## config.mk

```make
export PLATFORM = asap7
export DESIGN_NAME = ascon_perm_core
export DESIGN_NICKNAME = d
export VERILOG_FILES = /design/src/rtl/ascon_perm_core.sv
export SDC_FILE = /design/constraint.sdc
export NUM_CORES = 2
export LEC_CHECK = 0
export BUFFER_PORTS_ARGS = -buffer_cell BUFx3_ASAP7_75t_R
export CAP_MARGIN = 20
export CORE_ASPECT_RATIO = 0.5
export CORE_UTILIZATION = 45
export CORNER = TC
export CTS_CLUSTER_DIAMETER = 8
export DETAILED_ROUTE_END_ITERATION = 16
export HOLD_SLACK_MARGIN = 5.0
export MAX_ROUTING_LAYER = M5
export PLACE_DENSITY = 0.77
export SYNTH_ARGS = -nofsm -noshare
export SYNTH_HDL_FRONTEND = slang
export SYNTH_SLANG_ARGS = --single-unit
```

## constraint.sdc

```tcl
# times in ps, capacitances in fF
create_clock -name clk -period 2260 [get_ports clk]
set_clock_uncertainty 10 [all_clocks]
set_input_delay 339 -clock clk [delete_from_list [all_inputs] [get_ports clk]]
set_output_delay 339 -clock clk [all_outputs]
set_load 2 [all_outputs]
```

## src/rtl/ascon_perm_core.sv

```systemverilog
// ascon_perm_core: iterated Ascon permutation p^a/p^b, UNROLL rounds per clock,
// behind a start/done handshake with a registered 320-bit state.
module ascon_perm_core #(
    parameter int UNROLL = 1
) (
    input  logic        clk,
    input  logic        rst,
    input  logic        start,
    input  logic [3:0]  rounds,
    input  logic [63:0] x0,
    input  logic [63:0] x1,
    input  logic [63:0] x2,
    input  logic [63:0] x3,
    input  logic [63:0] x4,
    output logic        ready,
    output logic        done,
    output logic        valid,
    output logic [63:0] y0,
    output logic [63:0] y1,
    output logic [63:0] y2,
    output logic [63:0] y3,
    output logic [63:0] y4
);
    if (!(UNROLL == 1 || UNROLL == 2 || UNROLL == 3 || UNROLL == 4 || UNROLL == 6 || UNROLL == 12)) begin : g_bad_unroll
        $error("ascon_perm_core: UNROLL must be 1, 2, 3, 4, 6 or 12");
    end

    typedef logic [4:0][63:0] st_t;
    typedef enum logic {IDLE, RUN} state_t;

    state_t     state, state_nxt;
    st_t        st, cur;
    logic [3:0] ri, rem, rem_nxt, rc;
    logic       fin, accept;

    function automatic logic [63:0] ror(input logic [63:0] v, input int n);
        return (v >> n) | (v << (64 - n));
    endfunction

    function automatic st_t round_f(input st_t s, input logic [3:0] i);
        logic [63:0] a0, a1, a2, a3, a4, b0, b1, b2, b3, b4;
        st_t r;
        a0 = s[0] ^ s[4];
        a1 = s[1];
        a2 = s[2] ^ {56'b0, 4'hF - i, i} ^ s[1];
        a3 = s[3];
        a4 = s[4] ^ s[3];
        b0 = a0 ^ (~a1 & a2);
        b1 = a1 ^ (~a2 & a3);
        b2 = a2 ^ (~a3 & a4);
        b3 = a3 ^ (~a4 & a0);
        b4 = a4 ^ (~a0 & a1);
        b1 = b1 ^ b0;
        b0 = b0 ^ b4;
        b3 = b3 ^ b2;
        b2 = ~b2;
        r[0] = b0 ^ ror(b0, 19) ^ ror(b0, 28);
        r[1] = b1 ^ ror(b1, 61) ^ ror(b1, 39);
        r[2] = b2 ^ ror(b2, 1) ^ ror(b2, 6);
        r[3] = b3 ^ ror(b3, 10) ^ ror(b3, 17);
        r[4] = b4 ^ ror(b4, 7) ^ ror(b4, 41);
        return r;
    endfunction

    // stages beyond the remaining count pass the state through untouched
    always_comb begin
        cur = st;
        for (int j = 0; j < UNROLL; j++)
            cur = (4'(j) < rem) ? round_f(cur, ri + 4'(j)) : cur;
    end

    assign rc      = rounds > 4'd12 ? 4'd12 : rounds;
    assign rem_nxt = rem > 4'(UNROLL) ? rem - 4'(UNROLL) : 4'd0;
    assign fin     = state == RUN && rem_nxt == 4'd0;
    assign accept  = ready && start;

    always_ff @(posedge clk or posedge rst)
        if (rst) state <= IDLE;
        else     state <= state_nxt;

    always_comb
        state_nxt = state == IDLE ? (start ? RUN : IDLE) : (rem_nxt == 4'd0 ? IDLE : RUN);

    always_comb
        ready = state == IDLE;

    always_ff @(posedge clk or posedge rst) begin
        if (rst) begin
            st    <= '0;
            ri    <= '0;
            rem   <= '0;
            done  <= 1'b0;
            valid <= 1'b0;
        end else begin
            done  <= fin;
            valid <= fin ? 1'b1 : (accept ? 1'b0 : valid);
            if (accept) begin
                st  <= {x4, x3, x2, x1, x0};
                ri  <= 4'd12 - rc;
                rem <= rc;
            end else if (state == RUN) begin
                st  <= cur;
                ri  <= ri + 4'(UNROLL);
                rem <= rem_nxt;
            end
        end
    end

    assign y0 = st[0];
    assign y1 = st[1];
    assign y2 = st[2];
    assign y3 = st[3];
    assign y4 = st[4];
endmodule

```

* After elaboration in Yosys (flattened, before gate mapping)
Index checks and enable logic that the tools add are counted.
Storage, ports and cells: register bits 331, bits in latches 0, RAM bits 0, bits in read-only memories 0, bits of input ports 327, output and inout port bits 323, logic and storage cells 82, memories kept 0
Operators by class: add/sub/neg operators 4, $mul 0, divide/modulo/power cells 0, order comparisons 3, equality and inequality tests 0, shift operators 0, multiplexer cells 14, bitwise gates (word level) 44, reductions and logical operators 7
Operators by type and width (number):
- bitwise XOR 64 bit | 21
- two-way mux 320 bit | 3
- NOT 64 bit | 6
- bitwise AND 64 bit | 5
- bitwise OR 23 x 64 -> 64 bit | 1
- bitwise OR 25 x 64 -> 64 bit | 1
- bitwise OR 3 x 64 -> 64 bit | 1
- bitwise OR 36 x 64 -> 64 bit | 1
- bitwise OR 45 x 64 -> 64 bit | 1
- bitwise OR 47 x 64 -> 64 bit | 1
- bitwise OR 54 x 64 -> 64 bit | 1
- bitwise OR 57 x 64 -> 64 bit | 1
- bitwise OR 58 x 64 -> 64 bit | 1
- bitwise OR 63 x 64 -> 64 bit | 1
- bitwise XOR 64 x 8 -> 64 bit | 1
- two-way mux 4 bit | 6
- subtractor 4 bit, first input constant | 2
- nonzero test 2 bit | 3
- two-way mux 1 bit | 5
- adder 4 x 1 -> 4 bit, second input constant | 1
- > comparator 4 x 1 -> 1 bit, second input constant | 1
- > comparator 4 bit, second input constant | 1
- logical NOT 4 bit | 1
- less-than comparator 1 x 4 -> 1 bit, first input constant | 1
- 4 further kinds | 5

* Depth between registers and ports, before layout
depth after elaboration 13, depth in mapped cells 8, depth with buffers taken out 7

* Worst setup path after synthesis
OpenSTA, ideal clock, no wires.
path type input port to flip-flop, start point input port start, end point register st (netlist bit y4[62]), library setup time 27.8 ps, data arrival time 534.0 ps, required time 2222.2 ps, setup slack 1688.1 ps, stages on the path 8, path buffers 3, path through INVx1 -> AND2x2 -> AOI21x1 -> BUFx3 -> BUFx3 -> BUFx2 -> OAI21x1 -> OAI22x1
Between the ends: longest elaborated chain between the ends 3, elaborated cells on any way between the ends 5, those cells by class mux (1); reduce/logical (4)
Ends and longest elaborated chain:
- from (decl) | RTL line 8 | input logic start,
- logical AND 1 bit (*) | RTL line 75 | assign accept = ready && start;
- nonzero test 2 bit (no line)
- AND reduction 2 bit (no line)
- to (signal assigned) | RTL line 98 | st <= {x4, x3, x2, x1, x0};
- to (signal assigned) | RTL line 102 | st <= cur;
- to (decl) | RTL line 32 | st_t st, cur;
Mark *: on every way between the ends. The rest lies on a longest branch, timed or not. A chain may end at the register's enable or synchronous reset.

* Worst setup path after layout
start point input port start, end point register st (netlist bit y2[30])
Same word-level chain as after synthesis.

==> impl_metrics.tcl <==
set metrics [dict create \
    outcome "finished, violations left" \
    violations "slew limit" \
    hold_buffers 0 \
    clk_latency_ps 95 \
    io-pin-count 650 \
    cp.required_ps 2316 \
    slowest_delay_ps 84 \
    synth_top_area_share_pct 23.8 \
    synth-seq-cells 331 \
    path_delay_family "buffers and inverters" \
    finalWirelength_um 20800 \
    grt_pass1_vias 37500 \
    grt_pass1_wl_um 27400 \
    synth_top_area_cell "XNOR2x2" \
    cp_num_buf_inv 5 \
    die_area_um2 1330 \
    path_cells "BUFx3, INVx1, AND2x2, AOI21x1, BUFx3, BUFx6f, BUFx6f, OA21x2, OA21x2, AO21x1" \
    gp_congestion 0.850 \
    cts.sinks 331 \
    dp_hpwl_um 17300 \
    yosysUniqueCellTypes 31 \
    synth_seq_area_share_pct 23.7 \
    htree_levels 1 \
    setup-tns-final_ps 0 \
    drt-initial-drc-count 1125 \
    start_util_pct 45.5 \
    fp-row-count 89 \
    drv_slew 34 \
    slew_headroom_pct -13.6 \
    port_buffers 649 \
    grt_max_degree 139 \
    crit_arrival_ps 892 \
    path_class "input pin to register" \
    cts_made_buffers 30 \
    startpoint_type "input pin" \
    rsz0062_at_grt "false" \
    layout-drive-gt1-share_pct 51.4 \
    hold_viol_final 0 \
    clk_pin_slew_ps 17 \
    core-area_um2 1170 \
    drc_errors 0 \
    cpMaxStageDelayCell "BUFx3" \
    drv_cap 0 \
    cts_buffer_depth 3 \
    vias 45900 \
    n_antenna_cell 0 \
    synth_cells 3909 \
    wl_per_cell_um 4.20 \
    syn_area_per_cell_um2 0.136 \
    endpoint_kind "register" \
    hold_path_class "register to register" \
    syn_area_um2 530 \
    die_h_um 26.3 \
    n_fill_cell 5556 \
    grt_usage_pct 23.1 \
    die_x_um 50.5 \
    final-setup-viol-count 0 \
    via_per_inst 9.30 \
    clock.fmax_mhz 1200 \
    crit_path_max_fanout 73 \
    cts_post_setup_buffers_inserted 0 \
    post_synth_main_area_contributors "XNOR2x2, DFFASRHQNx1, XOR2x2" \
    first_pass_iters 6 \
    antenna_left 0 \
    post_cts_resized 0 \
    worstMarginPinSlew_ps 364 \
    ctsRootBufferMaster "BUFx16f" \
    finalCritPeriodShare_pct 37.0 \
    yosys_warnings 1 \
    nNetsFinal 5019 \
    min_period_ps 836 \
    grt-ovfl-total 0 \
    cts_tree "done" \
    areaGrowthSynthToFinish_pct 15.0 \
]
## area by class of cell
cell class              count  area (um2)  share of cell area, %
tie cells                 331        14.5                   2.38
inverters                 333        14.7                   2.41
flip-flops and latches    331         125                   20.6
repair buffers            671        60.0                   9.85
multi-input cells        2994         370                   60.8
clock buffers              34        13.7                   2.24
clock inverters            22        4.16                  0.682
well taps                 223        6.50                   1.07
## final timing paths
check	from	end	slack [ps]	cells past startpoint
min reg2reg	y2[3]	y2[3]	58	1
max reg2reg	state	y2[30]	1554	9
min	y2[3]	y2[3]	58	1
max	start	y2[30]	1424	10
max in group asynchronous	rst	y2[22]	1708	4
min in group asynchronous	rst	y1[51]	266	2
## cells by family after synthesis
family	count (synthesis)	share of synthesized area (%)
AO/OA/AOI/OAI	1200	25.2
XOR/XNOR	1031	31.3
buffers and inverters	583	6.42
flip-flops	331	23.7
other	1	0.00825
AND/OR/NAND/NOR	763	13.4
## flip-flops by register name, summed over array words and instances (netlist names)
name   count
valid      1
y3        64
state      1
y4        64
ri         4
y0        64
done       1
rem        4
y1        64
y2        64
## metal layers
layer | GRT usage, % | vias to the layer above | wire length [um]
M6 | - | 0 | 0
M3 | 36.3 | 5429 | 9850
M4 | 9.78 | 1097 | 4030
M5 | 5.20 | 0 | 1150
M2 | 35.8 | 25200 | 5720
M7 | - | - | 0
M1 | - | 14200 | -
## cells in the mapped netlist
library cell,count
OAI21x1,179
BUFx2,178
AND3x1,114
XOR2x2,218
INVx2,5
AO21x1,292
NAND2x1,51
NOR2x1,108
OR4x1,1
AOI22x1,1
NOR3x1,52
AO32x1,3
OA21x2,268
OAI22x1,182
BUFx3,70
OA211x2,127
OR3x1,150
DFFASRHQNx1,331
AND2x2,276
NAND3x1,5
AO221x1,2
XNOR2x1,25
XNOR2x2,788
BUFx6f,2
OR2x2,5
AND2x4,1
AOI21x1,129
TIEHIx1,1
INVx1,328
AOI211x1,10
OA22x2,7
## worst register-to-register path: cells and delay by family (launching register included)
| family | cells | stage delay (ps) |
|---|---|---|
| flip-flops | 1 | 110 |
| AND/OR/NAND/NOR | 1 | 36 |
| buffers and inverters | 4 | 352 |
| AO/OA/AOI/OAI | 4 | 173 |
## layout by cell type, fill, tap and decap left out, types with 3 or more instances in the layout
master and n:
XNOR2x2 788, BUFx3 662, DFFASRHQNx1 331, TIEHIx1 331, INVx1 327, AO21x1 291, AND2x2 276, OA21x2 268
XOR2x2 218, OAI22x1 182, OAI21x1 179, OR3x1 150, AOI21x1 129, OA211x2 127, AND3x1 114, NOR2x1 108
NOR3x1 52, NAND2x1 51, BUFx24 30, XNOR2x1 25, AOI211x1 10, OA22x2 7, INVx6 7, INVx2 5
OR2x2 5, NAND3x1 5, BUFx10 5, CKINVDCx10 4, INVx3 4, AO32x1 3, BUFx16f 3, BUFx6f 3
## metrics by stage
stage	cells	hold WS, ps	util (%)	setup slack [ps]	instance area, um2
2_1_floorplan	4239	51.5	-	993	544
3_3_place_gp	4881	55.5	50.7	1403	591
3_5_place_dp	4881	56.7	50.7	1397	591
4_1_cts	4937	57.2	52.2	1487	609
5_1_grt	4939	58.9	52.3	1438	609
6_report	4939	57.8	52.3	1424	609
Power is left out: the tool's default activity adds up to more than one toggle a clock period on the data nets, which glitch-free logic cannot reach.
